The PDK used here is ASAP7 with modified .lib files: the timing, capacitance and power values were changed, while the .lef, .gds and wire RC files are unchanged. All results below are for the modified .lib, and differ from what the original PDK gives.

### config.mk
export PLATFORM = asap7
export DESIGN_NAME = adc_sar_seq_param
export DESIGN_NICKNAME = d
export VERILOG_FILES = /design/src/rtl/adc_sar_seq_param.sv
export SDC_FILE = /design/constraint.sdc
export NUM_CORES = 1
export LEC_CHECK = 0
export ABC_AREA = 1
export BC_NLDM_LIB_FILES = /design/modified/asap7sc7p5t_AO_RVT_FF_nldm_211120.lib /design/modified/asap7sc7p5t_INVBUF_RVT_FF_nldm_220122.lib /design/modified/asap7sc7p5t_OA_RVT_FF_nldm_211120.lib /design/modified/asap7sc7p5t_SIMPLE_RVT_FF_nldm_211120.lib /design/modified/asap7sc7p5t_SEQ_RVT_FF_nldm_220123.lib
export BUFFER_PORTS_ARGS = -buffer_cell BUFx2_ASAP7_75t_R
export CAP_MARGIN = 25
export CORE_AREA = 1 1 14.9 13.7
export CORNER = BC
export CTS_BUF_LIST = BUFx2_ASAP7_75t_R
export CTS_CLUSTER_DIAMETER = 50
export DETAILED_ROUTE_END_ITERATION = 16
export DIE_AREA = 0 0 15.9 14.7
export HOLD_SLACK_MARGIN = 3.0
export PLACE_DENSITY = 0.7
export SKIP_LAST_GASP = 1
export SYNTH_ARGS = -nofsm -noshare
export SYNTH_HDL_FRONTEND = slang
export SYNTH_SLANG_ARGS = --single-unit
### constraint.sdc
# times in ps, capacitances in fF
create_clock -name clk_dig_in -period 248 [get_ports clk_dig_in]
set_input_delay 37.2 -clock clk_dig_in [delete_from_list [all_inputs] [get_ports clk_dig_in]]
set_output_delay 37.2 -clock clk_dig_in [all_outputs]
set_load 5 [all_outputs]
### src/rtl/adc_sar_seq_param.sv
// adc_sar_seq_param
//   SAR conversion sequencer with oversampling and majority-vote averaging.
//   Each conversion samples, then runs a binary search MSB->LSB driving trial
//   codes to the cap matrix. The low AVG_BITS decisions each take 2*avg+1
//   comparator votes and keep the majority. 2^osr conversions are summed and
//   the sum is presented left-justified in result_out.
//
// Ports
//   clk_dig_in       digital clock
//   rst              asynchronous active-high reset
//   start_in         start a run (honoured only in IDLE)
//   continuous_in    restart automatically after DONE (latched at start)
//   osr_cfg_in       log2 conversions per result (latched, clamped)
//   avg_cfg_in       votes per averaged bit = 2*avg+1 (latched)
//   comparator_in    1 = Vin >= trial code
//   sample_out       sampling switch enable
//   enable_loop_out  clock-loop enable (SAMPLE/CONVERT/ACCUM)
//   dac_code_out     trial code to the cap matrix
//   busy_out         state != IDLE
//   result_out       left-justified oversampled sum, updated only on DONE
//   result_valid_out one-cycle pulse in DONE
//   state_dbg        current FSM state
//
// Handshake: start_in is a level qualifier, accepted on the edge where the
// FSM is in IDLE; result_valid_out is a single-cycle strobe with no back
// pressure, result_out is stable from that cycle until the next DONE.
module adc_sar_seq_param #(
  parameter int RES          = 12,
  parameter int AVG_BITS     = 4,
  parameter int OSR_LOG2_MAX = 4,
  parameter int OUT_W        = 16,
  parameter int SAMPLE_CYC   = 1
) (
  input  logic             clk_dig_in,
  input  logic             rst,
  input  logic             start_in,
  input  logic             continuous_in,
  input  logic [2:0]       osr_cfg_in,
  input  logic [1:0]       avg_cfg_in,
  input  logic             comparator_in,
  output logic             sample_out,
  output logic             enable_loop_out,
  output logic [RES-1:0]   dac_code_out,
  output logic             busy_out,
  output logic [OUT_W-1:0] result_out,
  output logic             result_valid_out,
  output logic [2:0]       state_dbg
);

  localparam int SUM_W = RES + OSR_LOG2_MAX;
  localparam int CNT_W = OSR_LOG2_MAX + 1;
  localparam int IW    = $clog2(RES + 1);
  localparam int SCW   = $clog2(SAMPLE_CYC + 1);

  localparam logic [2:0]     OSR_MAX   = 3'(OSR_LOG2_MAX);
  localparam logic [IW-1:0]  AVG_I     = IW'(AVG_BITS);
  localparam logic [IW-1:0]  TOP_I     = IW'(RES - 1);
  localparam logic [SCW-1:0] SAMP_LAST = SCW'(SAMPLE_CYC - 1);
  localparam logic [7:0]     SHIFT_MAX = 8'(OUT_W - RES);
  localparam logic [RES-1:0] MSB_TRIAL = {1'b1, {(RES-1){1'b0}}};

  typedef enum logic [2:0] {
    S_IDLE    = 3'd0,
    S_SAMPLE  = 3'd1,
    S_CONVERT = 3'd2,
    S_ACCUM   = 3'd3,
    S_DONE    = 3'd4
  } state_t;

  state_t           state;
  logic [2:0]       osr_q;
  logic [1:0]       avg_q;
  logic             cont_q;
  logic [SCW-1:0]   samp_cnt;
  logic [IW-1:0]    bit_idx;
  logic [RES-1:0]   code;
  logic [2:0]       vote_ones;
  logic [2:0]       vote_taken;
  logic [SUM_W-1:0] sum;
  logic [CNT_W-1:0] conv_cnt;

  logic [2:0]       ones_next;
  logic [2:0]       taken_next;
  logic [2:0]       vote_n;
  logic             bit_done;
  logic             bit_val;
  logic [RES-1:0]   code_next;
  logic [RES-1:0]   trial_next;
  logic [SUM_W-1:0] sum_next;
  logic [CNT_W-1:0] cnt_next;
  logic             conv_last;
  logic [7:0]       shamt;
  logic [2:0]       osr_clamped;

  assign state_dbg = state;

  always_comb begin
    ones_next   = vote_ones + {2'b00, comparator_in};
    taken_next  = vote_taken + 3'd1;
    // Averaged bits take 2*avg+1 votes, which is just {avg,1}.
    vote_n      = (bit_idx < AVG_I) ? {avg_q, 1'b1} : 3'd1;
    bit_done    = (taken_next == vote_n);
    // Majority: strictly more than half of an odd vote count.
    bit_val     = (ones_next > (vote_n >> 1));
    code_next   = code | (bit_val ? (RES'(1) << bit_idx) : '0);
    trial_next  = (bit_idx == '0) ? '0 : (RES'(1) << (bit_idx - IW'(1)));
    sum_next    = sum + SUM_W'(code);
    cnt_next    = conv_cnt + CNT_W'(1);
    conv_last   = (cnt_next == (CNT_W'(1) << osr_q));
    shamt       = SHIFT_MAX - {5'd0, osr_q};
    osr_clamped = (osr_cfg_in > OSR_MAX) ? OSR_MAX : osr_cfg_in;
  end

  always_ff @(posedge clk_dig_in or posedge rst) begin
    if (rst) begin
      state            <= S_IDLE;
      osr_q            <= '0;
      avg_q            <= '0;
      cont_q           <= 1'b0;
      samp_cnt         <= '0;
      bit_idx          <= '0;
      code             <= '0;
      vote_ones        <= '0;
      vote_taken       <= '0;
      sum              <= '0;
      conv_cnt         <= '0;
      sample_out       <= 1'b0;
      enable_loop_out  <= 1'b0;
      dac_code_out     <= '0;
      busy_out         <= 1'b0;
      result_out       <= '0;
      result_valid_out <= 1'b0;
    end else begin
      case (state)
        S_IDLE: begin
          if (start_in) begin
            state           <= S_SAMPLE;
            osr_q           <= osr_clamped;
            avg_q           <= avg_cfg_in;
            cont_q          <= continuous_in;
            samp_cnt        <= '0;
            sample_out      <= 1'b1;
            enable_loop_out <= 1'b1;
            busy_out        <= 1'b1;
            dac_code_out    <= '0;
          end
        end
        S_SAMPLE: begin
          if (samp_cnt == SAMP_LAST) begin
            state        <= S_CONVERT;
            sample_out   <= 1'b0;
            bit_idx      <= TOP_I;
            code         <= '0;
            vote_ones    <= '0;
            vote_taken   <= '0;
            dac_code_out <= MSB_TRIAL;
          end else begin
            samp_cnt <= samp_cnt + SCW'(1);
          end
        end
        S_CONVERT: begin
          if (bit_done) begin
            code       <= code_next;
            vote_ones  <= '0;
            vote_taken <= '0;
            if (bit_idx == '0) begin
              state        <= S_ACCUM;
              dac_code_out <= code_next;
            end else begin
              bit_idx      <= bit_idx - IW'(1);
              dac_code_out <= code_next | trial_next;
            end
          end else begin
            vote_ones  <= ones_next;
            vote_taken <= taken_next;
          end
        end
        S_ACCUM: begin
          sum          <= sum_next;
          conv_cnt     <= cnt_next;
          dac_code_out <= '0;
          if (conv_last) begin
            state            <= S_DONE;
            result_out       <= OUT_W'(sum_next) << shamt;
            result_valid_out <= 1'b1;
            enable_loop_out  <= 1'b0;
          end else begin
            state      <= S_SAMPLE;
            samp_cnt   <= '0;
            sample_out <= 1'b1;
          end
        end
        S_DONE: begin
          sum              <= '0;
          conv_cnt         <= '0;
          result_valid_out <= 1'b0;
          if (cont_q) begin
            state           <= S_SAMPLE;
            samp_cnt        <= '0;
            sample_out      <= 1'b1;
            enable_loop_out <= 1'b1;
          end else begin
            state    <= S_IDLE;
            busy_out <= 1'b0;
          end
        end
        default: begin
          state            <= S_IDLE;
          sample_out       <= 1'b0;
          enable_loop_out  <= 1'b0;
          busy_out         <= 1'b0;
          result_valid_out <= 1'b0;
        end
      endcase
    end
  end

endmodule

### asap7_excerpts/config.mk
# Excerpt of asap7/config.mk
# The design's config.mk overrides what is set with ?=.
export DONT_USE_CELLS          = *x1p*_ASAP7* *xp*_ASAP7*
export DONT_USE_CELLS          += SDF* ICG*
export IO_PLACER_H             ?= M4
export IO_PLACER_V             ?= M5
export MIN_ROUTING_LAYER       ?= M2
export MIN_CLK_ROUTING_LAYER   ?= M4
export MAX_ROUTING_LAYER       ?= M7
### asap7_excerpts/tech.lef
# Excerpt of asap7/lef/asap7_tech_1x_201209.lef
LAYER M1
  TYPE ROUTING ;
  DIRECTION VERTICAL ;
  PITCH 0.036 ;
  WIDTH 0.018 ;
END M1
LAYER M2
  TYPE ROUTING ;
  DIRECTION HORIZONTAL ;
  WIDTH 0.018 ;
  PITCH 0.045 0.036 ;
END M2
LAYER M3
  TYPE ROUTING ;
  DIRECTION VERTICAL ;
  PITCH 0.036 ;
  WIDTH 0.018 ;
END M3
LAYER M4
  TYPE ROUTING ;
  DIRECTION HORIZONTAL ;
  PITCH 0.048 ;
  WIDTH 0.024 ;
END M4
LAYER M5
  TYPE ROUTING ;
  DIRECTION VERTICAL ;
  PITCH 0.048 ;
  WIDTH 0.024 ;
END M5
LAYER M6
  TYPE ROUTING ;
  DIRECTION HORIZONTAL ;
  PITCH 0.064 ;
  WIDTH 0.032 ;
END M6
LAYER M7
  TYPE ROUTING ;
  DIRECTION VERTICAL ;
  PITCH 0.064 ;
  WIDTH 0.032 ;
  TYPE ROUTING ;
  DIRECTION VERTICAL ;
END M7
# Excerpt of asap7/lef/asap7sc7p5t_28_R_1x_220121a.lef
SITE asap7sc7p5t
  CLASS CORE ;
  SIZE 0.054 BY 0.270 ;
END asap7sc7p5t
### asap7_excerpts/setRC.tcl
# Excerpt of asap7/setRC.tcl
# kohm/um and fF/um, for estimates until the routed wires are extracted.
set_layer_rc -layer M2 -resistance 4.62311E-02 -capacitance 1.84542E-01
set_layer_rc -layer M3 -resistance 3.63251E-02 -capacitance 1.53955E-01
set_layer_rc -layer M4 -resistance 2.03083E-02 -capacitance 1.89434E-01
set_layer_rc -layer M5 -resistance 1.93005E-02 -capacitance 1.71593E-01
set_layer_rc -layer M6 -resistance 1.18619E-02 -capacitance 1.76146E-01
set_layer_rc -layer M7 -resistance 1.25311E-02 -capacitance 1.47030E-01
set_wire_rc -signal -resistance 3.23151E-02 -capacitance 1.73323E-01
set_wire_rc -clock -resistance 5.13971E-02 -capacitance 1.44549E-01
### asap7_excerpts/modified/cells.lib
/* modified .lib: these are not the original PDK's values */
/* An excerpt, not the whole library; the values are the modified ones that the flow read. It holds,
   for a selection of cell families, the type with the most instances after synthesis of the first
   run. Some cells of the worst setup path after synthesis of the first run are included. Some of
   that path's arcs have their delay table, with only the index points near the path's slews and
   loads. Where several tables fit an arc's edges, the slowest sets its delay; tables that set no
   delay on this path are left out. Further tables are examples, with their first few index points
   only. All files have the units and conditions of the first. Other cells, attributes and tables
   are omitted. */
/* /design/modified/asap7sc7p5t_AO_RVT_FF_nldm_211120.lib (modified) */
library (asap7sc7p5t_AO_RVT_FF_nldm_211120) {
  delay_model : table_lookup;
  capacitive_load_unit (1,ff);
  leakage_power_unit : "1pW";
  time_unit : "1ps";
  voltage_unit : "1V";
  nom_voltage : 0.77;
  lu_table_template (delay_template_7x7_x1) {
    variable_1 : input_net_transition;
    variable_2 : total_output_net_capacitance;
  }
  power_lut_template (power_template_7x7_x1) {
    variable_1 : input_transition_time;
    variable_2 : total_output_net_capacitance;
  }
  cell (AO21x1_ASAP7_75t_R) {
    area : 0.08748;
    leakage_power () {
      value : 49.2091;
    }
    pin (Y) {
      direction : output;
      function : "(A1 * A2) + (B)";
      max_capacitance : 46.08;
      internal_power () {
        related_pin : "B";
        when : "(!A1 * !A2)";
        rise_power (power_template_7x7_x1) {
          index_1 ("5, 10, 20");
          index_2 ("0.72, 1.44");
          values ( \
            "0.102142, 0.106947", \
            "0.0972372, 0.101191", \
            "0.0943656, 0.0979498" \
          );
        }
      }
    }
    pin (A1) {
      direction : input;
      capacitance : 0.719209;
    }
    pin (A2) {
      direction : input;
      capacitance : 0.735641;
    }
    pin (B) {
      direction : input;
      capacitance : 0.735977;
    }
  }
  cell (AOI21x1_ASAP7_75t_R) {
    area : 0.11664;
    pin (Y) {
      direction : output;
      function : "(!A1 * !B) + (!A2 * !B)";
      max_capacitance : 23.04;
      timing () {
        related_pin : "A2";
        timing_sense : negative_unate;
        timing_type : combinational;
        cell_fall (delay_template_7x7_x1) {
          index_1 ("5, 10");
          index_2 ("1.44, 2.88");
          values ( \
            "3.84429, 5.33113", \
            "4.3414, 5.84093" \
          );
        }
      }
    }
    pin (A1) {
      direction : input;
      capacitance : 1.43816;
    }
    pin (A2) {
      direction : input;
      capacitance : 1.26413;
    }
    pin (B) {
      direction : input;
      capacitance : 1.44028;
    }
  }
}
/* /design/modified/asap7sc7p5t_INVBUF_RVT_FF_nldm_220122.lib (modified) */
library (asap7sc7p5t_INVBUF_RVT_FF_nldm_211120) {
  lu_table_template (delay_template_7x7_x1) {
    variable_1 : input_net_transition;
    variable_2 : total_output_net_capacitance;
  }
  cell (BUFx2_ASAP7_75t_R) {
    area : 0.0729;
    leakage_power () {
      value : 58.2757;
    }
    pin (Y) {
      direction : output;
      function : "A";
      max_capacitance : 92.16;
      timing () {
        related_pin : "A";
        timing_sense : positive_unate;
        timing_type : combinational;
        cell_rise (delay_template_7x7_x1) {
          index_1 ("5, 10, 20");
          index_2 ("1.44, 2.88, 5.76");
          values ( \
            "6.4165, 7.5729, 9.62345", \
            "7.1875, 8.34095, 10.3927", \
            "8.55385, 9.7001, 11.7467" \
          );
        }
      }
    }
    pin (A) {
      direction : input;
      capacitance : 0.588583;
    }
  }
  cell (INVx1_ASAP7_75t_R) {
    area : 0.04374;
    leakage_power () {
      value : 27.7238;
    }
    pin (Y) {
      direction : output;
      function : "!A";
      max_capacitance : 46.08;
      timing () {
        related_pin : "A";
        timing_sense : negative_unate;
        timing_type : combinational;
        cell_rise (delay_template_7x7_x1) {
          index_1 ("5, 10");
          index_2 ("1.44, 2.88");
          values ( \
            "6.46604, 9.95413", \
            "7.98289, 11.4553" \
          );
        }
      }
    }
    pin (A) {
      direction : input;
      capacitance : 0.813622;
    }
  }
}
/* /design/modified/asap7sc7p5t_OA_RVT_FF_nldm_211120.lib (modified) */
library (asap7sc7p5t_OA_RVT_FF_nldm_211120) {
  lu_table_template (delay_template_7x7_x1) {
    variable_1 : input_net_transition;
    variable_2 : total_output_net_capacitance;
  }
  cell (OAI21x1_ASAP7_75t_R) {
    area : 0.11664;
    leakage_power () {
      value : 76.9227;
    }
    pin (Y) {
      direction : output;
      function : "(!A1 * !A2) + (!B)";
      max_capacitance : 46.08;
      timing () {
        related_pin : "A1";
        timing_sense : negative_unate;
        timing_type : combinational;
        cell_rise (delay_template_7x7_x1) {
          index_1 ("5, 10");
          index_2 ("0.72, 1.44");
          values ( \
            "6.09928, 7.63203", \
            "7.30362, 8.81232" \
          );
        }
      }
    }
    pin (A1) {
      direction : input;
      capacitance : 1.46227;
    }
    pin (A2) {
      direction : input;
      capacitance : 1.27313;
    }
    pin (B) {
      direction : input;
      capacitance : 1.62709;
    }
  }
}
/* /design/modified/asap7sc7p5t_SIMPLE_RVT_FF_nldm_211120.lib (modified) */
library (asap7sc7p5t_SIMPLE_RVT_FF_nldm_250407) {
  lu_table_template (delay_template_7x7) {
    variable_1 : input_net_transition;
    variable_2 : total_output_net_capacitance;
  }
  power_lut_template (power_template_7x7) {
    variable_1 : input_transition_time;
    variable_2 : total_output_net_capacitance;
  }
  cell (AND2x2_ASAP7_75t_R) {
    area : 0.08748;
    cell_leakage_power : 81.3367;
    leakage_power () {
      value : 81.3367;
    }
    pin (Y) {
      direction : output;
      function : "(A * B)";
      max_capacitance : 92.16;
      timing () {
        related_pin : "B";
        timing_sense : positive_unate;
        timing_type : combinational;
        cell_fall (delay_template_7x7) {
          index_1 ("5, 10");
          index_2 ("1.44, 2.88, 5.76");
          values ( \
            "8.21835, 9.54183, 11.7959", \
            "9.18718, 10.5108, 12.7669" \
          );
        }
      }
    }
    pin (A) {
      direction : input;
      capacitance : 0.475043;
    }
    pin (B) {
      direction : input;
      capacitance : 0.484689;
    }
  }
  cell (FAx1_ASAP7_75t_R) {
    area : 0.20412;
    pin (CON) {
      direction : output;
      function : "(!A * !B) + (!A * !CI) + (!B * !CI)";
      max_capacitance : 46.08;
      timing () {
        related_pin : "CI";
        timing_sense : negative_unate;
        timing_type : combinational;
        when : "(A * !B)";
        cell_fall (delay_template_7x7) {
          index_1 ("5, 10, 20");
          index_2 ("1.44, 2.88");
          values ( \
            "7.0147, 9.9894", \
            "7.75125, 10.74", \
            "9.25295, 12.2499" \
          );
        }
      }
    }
    pin (SN) {
      direction : output;
      function : "(A * B * !CI) + (A * !B * CI) + (!A * B * CI) + (!A * !B * !CI)";
      max_capacitance : 46.08;
    }
    pin (A) {
      direction : input;
      capacitance : 2.08415;
    }
    pin (B) {
      direction : input;
      capacitance : 2.28682;
    }
    pin (CI) {
      direction : input;
      capacitance : 1.68432;
    }
  }
  cell (MAJx2_ASAP7_75t_R) {
    area : 0.13122;
    cell_leakage_power : 55.6009;
    leakage_power () {
      value : 55.6009;
    }
    pin (Y) {
      direction : output;
      function : "(A * B) + (A * C) + (B * C)";
      max_capacitance : 92.16;
    }
    pin (A) {
      direction : input;
      capacitance : 0.673291;
    }
    pin (B) {
      direction : input;
      capacitance : 1.27571;
    }
    pin (C) {
      direction : input;
      capacitance : 1.0986;
    }
  }
  cell (NAND2x1_ASAP7_75t_R) {
    area : 0.08748;
    cell_leakage_power : 43.8137;
    leakage_power () {
      value : 43.8137;
    }
    pin (Y) {
      direction : output;
      function : "(!A) + (!B)";
      max_capacitance : 46.08;
      timing () {
        related_pin : "B";
        timing_sense : negative_unate;
        timing_type : combinational;
        cell_rise (delay_template_7x7) {
          index_1 ("5, 10");
          index_2 ("1.44, 2.88");
          values ( \
            "4.73789, 6.998", \
            "5.65234, 7.91741" \
          );
        }
      }
      internal_power () {
        related_pin : "B";
        rise_power (power_template_7x7) {
          index_1 ("5, 10, 20");
          index_2 ("0.72, 1.44");
          values ( \
            "0.344459, 0.376605", \
            "0.314167, 0.342057", \
            "0.303458, 0.320143" \
          );
        }
      }
    }
    pin (A) {
      direction : input;
      capacitance : 0.960292;
    }
    pin (B) {
      direction : input;
      capacitance : 0.961689;
    }
  }
  cell (NOR2x1_ASAP7_75t_R) {
    area : 0.08748;
    cell_leakage_power : 23.8539;
    leakage_power () {
      value : 23.8539;
    }
    pin (Y) {
      direction : output;
      function : "(!A * !B)";
      max_capacitance : 46.08;
      timing () {
        related_pin : "A";
        timing_sense : negative_unate;
        timing_type : combinational;
        cell_rise (delay_template_7x7) {
          index_1 ("5, 10, 20");
          index_2 ("0.72, 1.44");
          values ( \
            "6.31528, 8.07355", \
            "7.44964, 9.26403", \
            "8.91106, 11.0743" \
          );
        }
      }
    }
    pin (A) {
      direction : input;
      capacitance : 0.969602;
    }
    pin (B) {
      direction : input;
      capacitance : 0.982729;
    }
  }
  cell (OR2x2_ASAP7_75t_R) {
    area : 0.08748;
    cell_leakage_power : 68.3514;
    leakage_power () {
      value : 68.3514;
    }
    pin (Y) {
      direction : output;
      function : "(A) + (B)";
      max_capacitance : 92.16;
      timing () {
        related_pin : "B";
        timing_sense : positive_unate;
        timing_type : combinational;
        cell_fall (delay_template_7x7) {
          index_1 ("10, 20, 40");
          index_2 ("1.44, 2.88");
          values ( \
            "8.85785, 10.0837", \
            "10.3725, 11.5914", \
            "12.6779, 13.9413" \
          );
        }
      }
    }
    pin (A) {
      direction : input;
      capacitance : 0.522448;
    }
    pin (B) {
      direction : input;
      capacitance : 0.520558;
    }
  }
  cell (TIEHIx1_ASAP7_75t_R) {
    area : 0.04374;
    cell_leakage_power : 0.484314;
    leakage_power () {
      value : 0.484314;
    }
    pin (H) {
      direction : output;
      function : "1";
    }
  }
  cell (XOR2x2_ASAP7_75t_R) {
    area : 0.16038;
    cell_leakage_power : 78.86;
    leakage_power () {
      value : 78.86;
    }
    pin (Y) {
      direction : output;
      function : "(A * !B) + (!A * B)";
      max_capacitance : 92.16;
      timing () {
        related_pin : "A";
        timing_sense : non_unate;
        timing_type : combinational;
        cell_rise (delay_template_7x7) {
          index_1 ("5, 10, 20");
          index_2 ("1.44, 2.88, 5.76");
          values ( \
            "13.8478, 15.3976, 18.0359", \
            "14.7275, 16.2798, 18.9175", \
            "16.2573, 17.8109, 20.4502" \
          );
        }
      }
    }
    pin (A) {
      direction : input;
      capacitance : 0.906202;
    }
    pin (B) {
      direction : input;
      capacitance : 0.984383;
    }
  }
}
/* /design/modified/asap7sc7p5t_SEQ_RVT_FF_nldm_220123.lib (modified) */
library (asap7sc7p5t_SEQ_RVT_FF_nldm_220123) {
  lu_table_template (delay_template_7x7) {
    variable_1 : input_net_transition;
    variable_2 : total_output_net_capacitance;
  }
  power_lut_template (passive_power_template_7x1) {
    variable_1 : input_transition_time;
  }
  cell (DFFASRHQNx1_ASAP7_75t_R) {
    area : 0.37908;
    leakage_power () {
      value : 148.723;
    }
    pin (QN) {
      direction : output;
      function : "IQN";
      max_capacitance : 46.08;
      timing () {
        related_pin : "CLK";
        timing_sense : non_unate;
        timing_type : rising_edge;
        cell_fall (delay_template_7x7) {
          index_1 ("5, 10");
          index_2 ("0.72, 1.44, 2.88");
          values ( \
            "20.0873, 22.2424, 25.7161", \
            "20.93, 23.0878, 26.562" \
          );
        }
      }
    }
    pin (CLK) {
      direction : input;
      capacitance : 0.553467;
      internal_power () {
        when : "(!D * !RESETN * !SETN * !QN)";
        rise_power (passive_power_template_7x1) {
          index_1 ("5, 10");
          values ( \
            "0.28767, 0.283508" \
          );
        }
      }
    }
    pin (D) {
      direction : input;
      capacitance : 0.685772;
    }
    pin (RESETN) {
      direction : input;
      capacitance : 0.8832;
    }
    pin (SETN) {
      direction : input;
      capacitance : 1.28091;
    }
    ff (IQN,IQNN) {
      clear : "!SETN";
      clocked_on : "CLK";
      next_state : "!D";
      preset : "!RESETN";
    }
  }
}
(results with the modified .lib)
; Use of the excerpt's cells after synthesis of the first run
[synth_cell_usage]
columns = cell_type, count, total_area_um2
row1 = INVx1, 109, 4.768
row2 = DFFASRHQNx1, 84, 31.843
row3 = NAND2x1, 79, 6.911
row4 = AO21x1, 61, 5.336
row5 = AND2x2, 55, 4.811
row6 = AOI21x1, 47, 5.482
row7 = XOR2x2, 21, 3.368
row8 = NOR2x1, 19, 1.662
row9 = BUFx2, 16, 1.166
row10 = OAI21x1, 6, 0.700
row11 = OR2x2, 5, 0.437
row12 = MAJx2, 2, 0.262
row13 = FAx1, 1, 0.204
row14 = TIEHIx1, 1, 0.044
row15 = other types (24), 161, 19.858
row16 = all cells, 667, 86.853

; Slew, load and delay along the worst setup path after synthesis of the first run
; OpenSTA, ideal clock, no wires.
[synth_path_start]
path_type = register to register
launch_clock_arrival_ps = 0.0
[synth_path_arcs]
columns = cell_type, pins, edge_in_out, in_slew_ps, fanout, load_cap_fF, arc_delay_ps
row1 = DFFASRHQNx1, CLK -> QN, rise -> fall, 0.0, 4, 2.72, 24.5
row2 = OR2x2, B -> Y, fall -> fall, 14.3, 2, 1.74, 9.8
row3 = INVx1, A -> Y, fall -> rise, 4.4, 1, 1.68, 6.9
row4 = FAx1, CI -> CON, rise -> fall, 10.6, 2, 1.55, 8.1
row5 = AO21x1, B -> Y, fall -> fall, 13.1, 1, 0.96, 8.9
row6 = NAND2x1, B -> Y, fall -> rise, 4.3, 2, 1.98, 5.5
row7 = AOI21x1, A2 -> Y, rise -> fall, 9.9, 3, 1.95, 4.9
row8 = OR2x2, A -> Y, fall -> fall, 7.8, 2, 1.93, 9.1
row9 = AO21x1, A2 -> Y, fall -> fall, 4.6, 2, 2.23, 9.0
row10 = NAND2x1, B -> Y, fall -> rise, 7.2, 2, 1.47, 5.2
row11 = NAND2x1, B -> Y, rise -> fall, 8.1, 2, 2.53, 5.6
row12 = NAND3x1, A -> Y, fall -> rise, 8.3, 2, 2.52, 7.6
row13 = NAND3x1, A -> Y, rise -> fall, 14.3, 1, 0.48, 3.7
row14 = AND2x2, B -> Y, fall -> fall, 5.2, 1, 1.26, 8.1
row15 = AOI21x1, A2 -> Y, fall -> rise, 4.0, 1, 0.69, 3.7
[synth_path_end]
arrival_time_ps = 120.3
required_ps = 240.0
setup_slack_ps = 119.7

(results with the modified .lib)
==> results of run 1 <==
Yosys cell counts, drive strengths merged:
cell type  count  area, sq um
OAI21          6        0.700
AND4           2        0.204
AND3          26         2.30
XNOR2          7         1.17
OR4            3        0.306
OR3            4        0.350
OAI22          2        0.292
AND2          56         4.96
AO221          1        0.146
AO21          61         5.34
DFFASRHQN     84         31.8
AOI211         3        0.525
AOI22         11         1.60
OA21           5        0.510
OR2            5        0.437
AO22          34         4.46
AOI21         47         5.48
MAJ            2        0.262
TIEHI          1       0.0437
FA             1        0.204
NAND2         84         7.64
AO32          14         1.63
NAND3         24         3.85
NOR2          21         1.95
XOR2          22         3.54
BUF           20         1.55
INV          121         5.55
area by class of cell:
type | instances | area share [%]
Timing Repair Buffer | 48 | 3.81
Sequential cell | 84 | 33.0
Clock inverter | 6 | 0.484
Inverter | 121 | 5.78
Multi-Input combinational cell | 441 | 49.6
Clock buffer | 9 | 0.680
Tap cell | 92 | 2.78
Tie cell | 84 | 3.81
kinds of logic (layout without fill, tap and decap cells):
kind of cell / count (synthesis) / count (layout) / share of synthesized area [%]
AOI/OAI and AO/OA: 184 / 184 / 23.8
xor gates and xnor gates: 29 / 29 / 5.42
adders and majority gates: 3 / 3 / 0.537
buffers and inverters: 141 / 184 / 8.18
DFF: 84 / 84 / 36.7
other: 1 / 84 / 0.0504
and+or+nand+nor: 225 / 225 / 25.3
metrics by stage:
step | instances | power (mW) | setup slack [ps] | hold WS (ps)
after global routing | 885 | 3.24 | 85.6 | 13.8
final | 885 | 3.13 | 91.1 | 16.5
after detailed placement | 870 | 2.84 | 95.3 | 21.3
after CTS | 885 | 3.13 | 91.7 | 15.3
after floorplan | 750 | 2.63 | 46.8 | 20.0
after global placement | 870 | 2.82 | 98.6 | 20.7
power groups by stage:
stage               sequential, mW  combinational [mW]  clock, mW
finish                       0.688                2.15      0.287
global route                 0.699                2.24      0.305
CTS                          0.689                2.15      0.292
detailed placement           0.697                2.15          0
global placement             0.693                2.13          0
floorplan                    0.681                1.95          0
final timing paths:
check,from,end,slack [ps],cells after the start
worst max register to register,state_dbg[1],bit_idx[1],91,8
worst min register to register,result_out[9],result_out[9],21,1
max in group asynchronous,rst,dac_code_out[10],165,3
min in group asynchronous,rst,result_out[0],39,2
worst min-delay path,avg_cfg_in[1],avg_q[1],16,2
worst max-delay path,state_dbg[1],bit_idx[1],91,8
flip-flops by register name (all words and copies together) (netlist names), 2 cells and up:
name and cells:
bit_idx 4, avg_q 2, code 12, conv_cnt 5, vote_taken 3, state_dbg 3, sum 16, dac_code_out 12
osr_q 3, vote_ones 3, result_out 16
layer usage:
metal | up-vias | GRT usage [%] | wire length [um]
M7 | - | 0 | 0
M6 | 0 | 0 | 0
M5 | 0 | 2.12 | 39
M4 | 42 | 2.30 | 123
M3 | 287 | 18.2 | 826
M2 | 3397 | 20.7 | 640
M1 | 2345 | - | -
==> reports/qor.csv, run 1 <==
stage,metric,value,unit
power,Static Leak,34.5,nW
worst_setup_path,Max Fanout on Critical Path,14,
grt,largest net degree at the start of global routing,32,
worst_setup_path,Critical Path RT,265,ps
synth,mean post-synth cell area,0.130,sq um
power,Comb power frac,68.8,%
clocking,total CTS buffers,9,
clocking,"Clk Latency, worst-skew pair",25,ps
sta,Final Hold Viols,0,
sta,RSZ-0062 raised after global routing,no,
routing,Final ANT Viol Nets,0,
clocking,hold_buf cts,0,
sta,Slew @ Worst Pin,103,ps
clocking,Setup Buffers After CTS,0,
worst_setup_path,"Slowest-stage cell, CP",DFFASRHQNx1,
power,Switching Fraction,51.5,%
cells_and_area,"Core Util, Final",56.2,%
clocking,"CTS clk-pin slew, worst paths",19,ps
synth,Ys Warns,1,
cells_and_area,# diodes,0,
worst_setup_path,CP peak stage delay,29,ps
sta,"Slew Viols, Final",0,
routing,DR DRC count,0,
routing,routed vias/inst,6.86,
power,Cell Pwr Density,32400,mW/mm^2
sta,fin crit period,157,ps
worst_setup_path,critical path type,flop to flop,
flow_run,Max-Cap Viols,0,
cells_and_area,sequential cell area,31.8,sq um
synth,register area share after synthesis,36.7,%
worst_setup_path,Critical Path Sink Type,flop,
sta,Tcrit/Tclk final,63.3,%
power,Clk pwr share,9.2,%
cells_and_area,"most common cell after layout, fill and taps aside",INVx1,
sta,final setup TNS,0,ps
die,Die Height,14.7,um
synth,Seq cells post-synth,84,
worst_setup_path,CP Launch Type,flop,
placed_design,gpl congestion,0.565,
power,internal power,1.52,mW
grt,GRT overflow,0,
clocking,Resize count post-CTS,0,
placed_design,# port buffers,44,
clocking,CTS sink count,84,
routing,Routed WL,1630,um
worst_setup_path,"CP delay by family, top",simple AND/OR/NAND/NOR gates,
sta,Setup-failing EPs final,0,
cells_and_area,final-stage net count,800,
clocking,Max H-tree Level,3,
worst_setup_path,WP buf/inv,2,
power,peak supply drop,0.0101,V
cells_and_area,most frequent cells in the layout,"INVx1 (108), DFFASRHQNx1 (84), TIEHIx1 (84)",
routing,1st-pass router iterations,3,
sta,worst rel slew slack,67.9,%
sta,Post-Route Skew,3.36,ps
routing,drt initial violations,182,
clocking,CTS Buffer Depth,2,
die,Initial Util,50.6,%
cells_and_area,number of fill cells,978,
power,Psw,1.61,mW
synth,mapped cell area,86.9,sq um
outcome,outcome,completed,
clocking,CTS tree,built,
power,sequential power share,22.0,%
hold_path,worst hold path type,input port to flop,
cells_and_area,Layout area overhead,11.0,%
cells_and_area,share of cells above drive strength 1,22.4,%
sta,maximum clock frequency,6370,MHz
synth,cell count after synthesis,667,
die,Cell Rows,46,
worst_setup_path,Crit path arrival time,174,ps
synth,post-synthesis cell type count,38,
die,die width,15.9,um
cells_and_area,multi-input logic area,47.9,sq um
die,full die area,234,sq um
placed_design,placed instance area,95.3,sq um
worst_setup_path,worst path cell trace,INVx3 > AND3x1 > NOR2x2 > INVx4 > NAND2x2 > NOR2x2 > OA21x2 > OA21x2,
die,Core Box Area,172,sq um
routing,WL/cell,1.84,um
routing,via count,6071,
cells_and_area,final non-filler cell area,96.4,sq um
grt,vias in the first global route,5737,
die,# IOs,45,
grt,total track usage,8.88,%
grt,first-pass GRT wire length,2700,um
placed_design,DPL Wire Length,1270,um
clocking,root buffer cell,BUFx2,
Power figures use the tool's default switching activity.
==> run 2: changes to the inputs <==
--- a/config.mk
+++ b/config.mk
@@ -16,7 +16,7 @@
 export DETAILED_ROUTE_END_ITERATION = 16
 export DIE_AREA = 0 0 15.9 14.7
 export HOLD_SLACK_MARGIN = 3.0
-export PLACE_DENSITY = 0.7
+export PLACE_DENSITY = 0.73
 export SKIP_LAST_GASP = 1
 export SYNTH_ARGS = -nofsm -noshare
 export SYNTH_HDL_FRONTEND = slang
==> constraint.sdc (replaced) <==
# times in ps, capacitances in fF
create_clock -name clk_dig_in -period 140 [get_ports clk_dig_in]
set_input_delay 21 -clock clk_dig_in [delete_from_list [all_inputs] [get_ports clk_dig_in]]
set_output_delay 21 -clock clk_dig_in [all_outputs]
set_load 5 [all_outputs]
(results with the modified .lib)
==> reports/qor.csv, run 2 (synthesis results as in run 1) <==
stage,metric,value,unit,change
outcome,outcome,completed,,unchanged
grt,first-pass GRT wire length,2720,um,was 2700 um
die,Initial Util,50.6,%,unchanged
cells_and_area,share of cells above drive strength 1,25.4,%,was 22.4%
sta,RSZ-0062 raised after global routing,yes,,was no
routing,Final ANT Viol Nets,0,,unchanged
power,Cell Pwr Density,58700,mW/mm^2,was 32400 mW/mm^2
placed_design,placed instance area,97.1,sq um,was 95.3 sq um
grt,GRT overflow,0,,unchanged
sta,Slew @ Worst Pin,57.4,ps,was 103 ps
sta,Post-Route Skew,3.29,ps,was 3.36 ps
power,internal power,2.91,mW,was 1.52 mW
clocking,total CTS buffers,9,,unchanged
cells_and_area,top flop regs,"result_out (16), sum (16)",,unchanged
sta,Setup-failing EPs final,0,,unchanged
grt,largest net degree at the start of global routing,28,,was 32
power,peak supply drop,0.0179,V,was 0.0101 V
sta,Tcrit/Tclk final,97.5,%,was 63.3%
power,Psw,2.91,mW,was 1.61 mW
routing,Top Metal Used,M5,,unchanged
die,Core Box Area,172,sq um,unchanged
clocking,Max H-tree Level,3,,unchanged
worst_setup_path,Critical Path RT,158,ps,was 265 ps
worst_setup_path,Max Fanout on Critical Path,13,,was 14
sta,"Slew Viols, Final",0,,unchanged
clocking,CTS sink count,84,,unchanged
clocking,"Clk Latency, worst-skew pair",26,ps,was 25 ps
cells_and_area,Layout area overhead,14.2,%,was 11.0%
sta,worst rel slew slack,82.1,%,was 67.9%
routing,Routed WL,1640,um,was 1630 um
sta,worst hold slack,5.30,ps,was 16.5 ps
flow_run,Max-Cap Viols,0,,unchanged
routing,M4 wire len,115,um,was 123 um
routing,DR DRC count,0,,unchanged
die,full die area,234,sq um,unchanged
worst_setup_path,CP Launch Type,flop,,unchanged
cells_and_area,multi-input logic area,47.9,sq um,unchanged
routing,drt initial violations,165,,was 182
power,sequential power share,20.6,%,was 22.0%
placed_design,# placed instances,891,,was 870
routing,routed vias/inst,6.77,,was 6.86
placed_design,pre-CTS worst setup slack,6.76,ps,was 95.3 ps
clocking,CTS tree,built,,unchanged
worst_setup_path,Crit path arrival time,154,ps,was 174 ps
die,die width,15.9,um,unchanged
power,Pwr Total,5.82,mW,was 3.13 mW
clocking,"CTS clk-pin slew, worst paths",18,ps,was 19 ps
cells_and_area,number of fill cells,909,,was 978
grt,vias in the first global route,5814,,was 5737
placed_design,DPL Wire Length,1310,um,was 1270 um
sta,fin crit period,137,ps,was 157 ps
routing,via count,6186,,was 6071
routing,M3 routed WL,854,um,was 826 um
worst_setup_path,"reg-to-reg slack, setup",3,ps,was 91 ps
die,Cell Rows,46,,unchanged
hold_path,worst hold path type,input port to flop,,unchanged
cells_and_area,sequential cell area,31.8,sq um,unchanged
power,Static Leak,36.3,nW,was 34.5 nW
cells_and_area,final cell count without fillers,914,,was 885
clocking,root buffer cell,BUFx2,,unchanged
power,Switching Fraction,50.0,%,was 51.5%
power,Comb power frac,70.2,%,was 68.8%
grt,total track usage,8.92,%,was 8.88%
die,Die Height,14.7,um,unchanged
placed_design,# port buffers,44,,unchanged
sta,maximum clock frequency,7320,MHz,was 6370 MHz
cells_and_area,# diodes,0,,unchanged
cells_and_area,"Core Util, Final",57.7,%,was 56.2%
sta,Worst Slack Setup Final,3.47,ps,was 91.1 ps
sta,final setup TNS,0,ps,unchanged
cells_and_area,most frequent cells in the layout,"INVx1 (106), DFFASRHQNx1 (84), TIEHIx1 (84)",,"was INVx1 (108), DFFASRHQNx1 (84), TIEHIx1 (84)"
worst_setup_path,critical path type,flop to flop,,unchanged
worst_setup_path,Critical Path Sink Type,flop,,unchanged
routing,wl on M2,634,um,was 640 um
clocking,CTS Buffer Depth,2,,unchanged
routing,1st-pass router iterations,4,,was 3
die,# IOs,45,,unchanged
power,Clk pwr share,9.2,%,about the same
cells_and_area,final-stage net count,828,,was 800
cells_and_area,final non-filler cell area,99.1,sq um,was 96.4 sq um
sta,Final Hold Viols,0,,unchanged
routing,WL/cell,1.79,um,was 1.84 um
cells_and_area,"most common cell after layout, fill and taps aside",INVx1,,unchanged
placed_design,gpl congestion,0.588,,was 0.565
-- run 2: final cells by class --
type | instances | share of cell area [%]
inverter | 121 | 5.66
sequential | 84 | 32.1
tie | 84 | 3.71
multi-input combinational | 441 | 48.3
clock inverter | 7 | 0.779
timing repair buffer | 76 | 6.09
clock buffer | 9 | 0.662
tap | 92 | 2.71
-- run 2: worst paths after layout --
path / from / endpoint / depth (start not counted)
max: vote_taken[1] / bit_idx[3] / 11
min: osr_cfg_in[1] / osr_q[1] / 3
max reg2reg: vote_taken[1] / bit_idx[3] / 11
min reg2reg: busy_out / busy_out / 1
max in group asynchronous: rst / dac_code_out[9] / 4
min in group asynchronous: rst / osr_q[2] / 3
-- run 2: layer usage --
layer | global-route usage [%] | vias up
M1 | - | 2400
M2 | 20.3 | 3480
M3 | 18.9 | 270
M4 | 2.54 | 36
M5 | 1.57 | 0
M6 | 0 | 0
M7 | 0 | -
-- run 2: what timing repair did --
action / CTS / global route
hold buffers: 6 / 0
setup endpoints to repair: 0 / 5
setup buffers: 0 / 1
hold endpoints to repair: 13 / 0
gates resized for setup: 0 / 3
-- run 2: critical path: stages (launching register included) --
cell,delay [ps]
DFFASRHQNx1,29
INVx2,10
NAND2x2,5
XNOR2x1,11
XOR2x1,12
NAND2x2,7
NAND2x2,7
NAND2x2,6
BUFx3,10
INVx1,15
NAND2x1,7
AO21x1,7
-- run 2: power by group through the flow --
stage	Clock [mW]	Combinational (mW)	Sequential, mW
3_3_place_gp	0	4.01	1.21
4_1_cts	0.546	4.07	1.20
3_5_place_dp	0	4.05	1.22
2_1_floorplan	0	3.45	1.20
5_1_grt	0.568	4.25	1.22
6_report	0.537	4.08	1.20
==> run 3: changes to the inputs <==
--- a/config.mk
+++ b/config.mk
@@ -9,12 +9,12 @@
 export BC_NLDM_LIB_FILES = /design/modified/asap7sc7p5t_AO_RVT_FF_nldm_211120.lib /design/modified/asap7sc7p5t_INVBUF_RVT_FF_nldm_220122.lib /design/modified/asap7sc7p5t_OA_RVT_FF_nldm_211120.lib /design/modified/asap7sc7p5t_SIMPLE_RVT_FF_nldm_211120.lib /design/modified/asap7sc7p5t_SEQ_RVT_FF_nldm_220123.lib
 export BUFFER_PORTS_ARGS = -buffer_cell BUFx2_ASAP7_75t_R
 export CAP_MARGIN = 25
-export CORE_AREA = 1 1 14.9 13.7
+export CORE_AREA = 2.5 2.5 16.4 15.2
 export CORNER = BC
 export CTS_BUF_LIST = BUFx2_ASAP7_75t_R
 export CTS_CLUSTER_DIAMETER = 50
 export DETAILED_ROUTE_END_ITERATION = 16
-export DIE_AREA = 0 0 15.9 14.7
+export DIE_AREA = 0 0 18.9 17.7
 export HOLD_SLACK_MARGIN = 3.0
 export PLACE_DENSITY = 0.73
 export SKIP_LAST_GASP = 1
(results with the modified .lib)
==> reports/qor.csv, run 3 (synthesis results as in run 1) <==
stage,metric,value,unit,change
outcome,outcome,completed,,unchanged
hold_path,worst hold path type,input port to flop,,unchanged
cells_and_area,final cell count without fillers,913,,was 914
routing,drt initial violations,145,,was 165
routing,Final ANT Viol Nets,0,,unchanged
placed_design,# placed instances,890,,was 891
cells_and_area,Layout area overhead,13.6,%,was 14.2%
worst_setup_path,Critical Path RT,157,ps,was 158 ps
cells_and_area,final-stage net count,827,,was 828
power,Cell Pwr Density,58300,mW/mm^2,was 58700 mW/mm^2
routing,M3 routed WL,877,um,was 854 um
flow_run,Max-Cap Viols,0,,unchanged
routing,WL/cell,1.82,um,was 1.79 um
worst_setup_path,WP buf/inv,1,,was 3
cells_and_area,multi-input logic area,47.9,sq um,unchanged
worst_setup_path,Reg-to-Reg End,result_out[12],,was bit_idx[3]
worst_setup_path,CP Launch Type,flop,,unchanged
placed_design,gpl congestion,0.578,,was 0.588
cells_and_area,most frequent cells in the layout,"INVx1 (109), DFFASRHQNx1 (84), TIEHIx1 (84)",,"was INVx1 (106), DFFASRHQNx1 (84), TIEHIx1 (84)"
sta,Setup-failing EPs final,0,,unchanged
grt,largest net degree at the start of global routing,51,,was 28
worst_setup_path,worst path cell trace,OR2x2 > INVx1 > FAx1 > AO21x1 > NAND2x1 > AOI21x1 > OR2x2 > AO21x1 > NAND2x1 > NAND2x1 > NAND3x1 > NAND3x1 > AND2x2 > AOI21x1,,was INVx2 > NAND2x2 > XNOR2x1 > XOR2x1 > NAND2x2 > NAND2x2 > NAND2x2 > BUFx3 > INVx1 > NAND2x1 > AO21x1
cells_and_area,"Core Util, Final",57.5,%,was 57.7%
cells_and_area,share of cells above drive strength 1,25.0,%,was 25.4%
clocking,"Clk Latency, worst-skew pair",25,ps,was 26 ps
clocking,"CTS clk-pin slew, worst paths",17,ps,was 18 ps
grt,total track usage,6.05,%,was 8.92%
worst_setup_path,most frequent CP cell,NAND2x1,,was NAND2x2
die,full die area,335,sq um,was 234 sq um
worst_setup_path,"Slowest-stage cell, CP",DFFASRHQNx1,,unchanged
placed_design,# port buffers,44,,unchanged
die,Cell Rows,46,,unchanged
sta,Post-Route Skew,3.18,ps,was 3.29 ps
cells_and_area,sequential cell area,31.8,sq um,unchanged
worst_setup_path,"CP delay by family, top",simple AND/OR/NAND/NOR gates,,was buffers and inverters
cells_and_area,# diodes,0,,unchanged
clocking,Max H-tree Level,3,,unchanged
power,Static Leak,36.0,nW,was 36.3 nW
clocking,root buffer cell,BUFx2,,unchanged
worst_setup_path,CP peak stage delay,26,ps,was 29 ps
worst_setup_path,Critical Path Sink Type,flop,,unchanged
die,Core Box Area,172,sq um,unchanged
sta,maximum clock frequency,7410,MHz,was 7320 MHz
die,Die Height,17.7,um,was 14.7 um
worst_setup_path,Critical Path Sink,result_out[12],,was bit_idx[3]
sta,Slew @ Worst Pin,98.5,ps,was 57.4 ps
grt,GRT overflow,0,,unchanged
worst_setup_path,CP Depth,14,,was 11
routing,Routed WL,1670,um,was 1640 um
worst_setup_path,Crit path arrival time,152,ps,was 154 ps
worst_setup_path,CP startpoint,sum[0],,was vote_taken[1]
sta,fin crit period,135,ps,was 137 ps
cells_and_area,number of fill cells,899,,was 909
sta,final setup TNS,0,ps,unchanged
worst_setup_path,critical path type,flop to flop,,unchanged
worst_setup_path,"reg-to-reg slack, setup",5,ps,was 3 ps
sta,worst rel slew slack,69.2,%,was 82.1%
sta,RSZ-0062 raised after global routing,yes,,unchanged
power,peak supply drop,0.0172,V,was 0.0179 V
routing,wl on M2,629,um,was 634 um
die,Initial Util,50.6,%,unchanged
routing,M4 wire len,123,um,was 115 um
worst_setup_path,reg2reg start,sum[0],,was vote_taken[1]
sta,worst hold slack,5.94,ps,was 5.30 ps
clocking,total CTS buffers,9,,unchanged
die,# IOs,45,,unchanged
routing,DR DRC count,0,,unchanged
die,die width,18.9,um,was 15.9 um
cells_and_area,"most common cell after layout, fill and taps aside",INVx1,,unchanged
placed_design,DPL Wire Length,1350,um,was 1310 um
sta,Final Hold Viols,0,,unchanged
routing,1st-pass router iterations,4,,unchanged
cells_and_area,top flop regs,"result_out (16), sum (16)",,unchanged
clocking,CTS tree,built,,unchanged
routing,via count,6161,,was 6186
clocking,CTS Buffer Depth,2,,unchanged
clocking,CTS sink count,84,,unchanged
routing,routed vias/inst,6.75,,was 6.77
sta,Tcrit/Tclk final,96.4,%,was 97.5%
sta,"Slew Viols, Final",0,,unchanged
worst_setup_path,Max Fanout on Critical Path,3,,was 13
worst_setup_path,reg2reg path depth,14,,was 11
grt,first-pass GRT wire length,2770,um,was 2720 um
grt,vias in the first global route,5803,,was 5814
==> run 3: worst register-to-register path, stage delays in order, from the launching register on <==
cell         delay, ps
DFFASRHQNx1         26
OR2x2               10
INVx1                8
FAx1                 9
AO21x1               9
NAND2x1              6
AOI21x1              6
OR2x2               10
AO21x1               9
NAND2x1              6
NAND2x1              6
NAND3x1              8
NAND3x1              4
AND2x2               8
AOI21x1              4
==> run 3: worst min-delay path by stage <==
| stage | endpoint | cells after the start | startpoint | slack, ps |
|---|---|---|---|---|
| after floorplan | busy_out | 1 | busy_out | 20 |
| after global routing | avg_q[0] | 3 | avg_cfg_in[0] | 4 |
| after detailed placement | busy_out | 1 | busy_out | 21 |
| after CTS | result_out[4] | 3 | rst | 4 |
| after global placement | busy_out | 1 | busy_out | 21 |
| final | osr_q[1] | 3 | osr_cfg_in[1] | 6 |
==> run 3: area by class of cell <==
cell class	instances	area share, %
tap	92	2.72
multi-input combinational	441	48.5
tie	84	3.72
inverter	121	5.66
clock inverter	6	0.369
timing repair buffer	75	6.03
clock buffer	10	0.739
sequential	84	32.3
==> run 3: routing by layer <==
layer | GRT usage, % | vias up | part of all wire (%)
M7 | 0 | - | 0
M6 | 0 | 0 | 0
M5 | 1.45 | 0 | 2.1
M4 | 1.61 | 42 | 7.4
M3 | 13.1 | 267 | 53
M2 | 13.0 | 3454 | 38
M1 | - | 2398 | -
==> run 3: what timing repair did <==
action / CTS / global route
gates resized for setup: 0 / 1
setup buffers: 0 / 1
hold buffers: 5 / 1
endpoints found under the hold margin: 5 / 1
setup endpoints to repair: 0 / 5
==> run 3: report_power, final <==
group | total (mW) | internal [mW] | switching (mW) | leakage (nW)
clock | 0.494 | 0.156 | 0.338 | 0.472
combinational | 4.06 | 1.79 | 2.27 | 28.6
sequential | 1.20 | 0.955 | 0.246 | 6.96
total | 5.75 | 2.90 | 2.86 | 36.0
==> run 3: metrics by stage <==
| stage | total power, mW | setup slack [ps] | cell area, sq um |
|---|---|---|---|
| final | 5.75 | 4.99 | 98.7 |
| after global routing | 5.98 | -1.18 | 98.7 |
| after CTS | 5.76 | 3.04 | 98.5 |
| after detailed placement | 5.26 | 5.30 | 97.1 |
| after global placement | 5.22 | 9.69 | 97.1 |
| after floorplan | 4.65 | 11.7 | 90.5 |
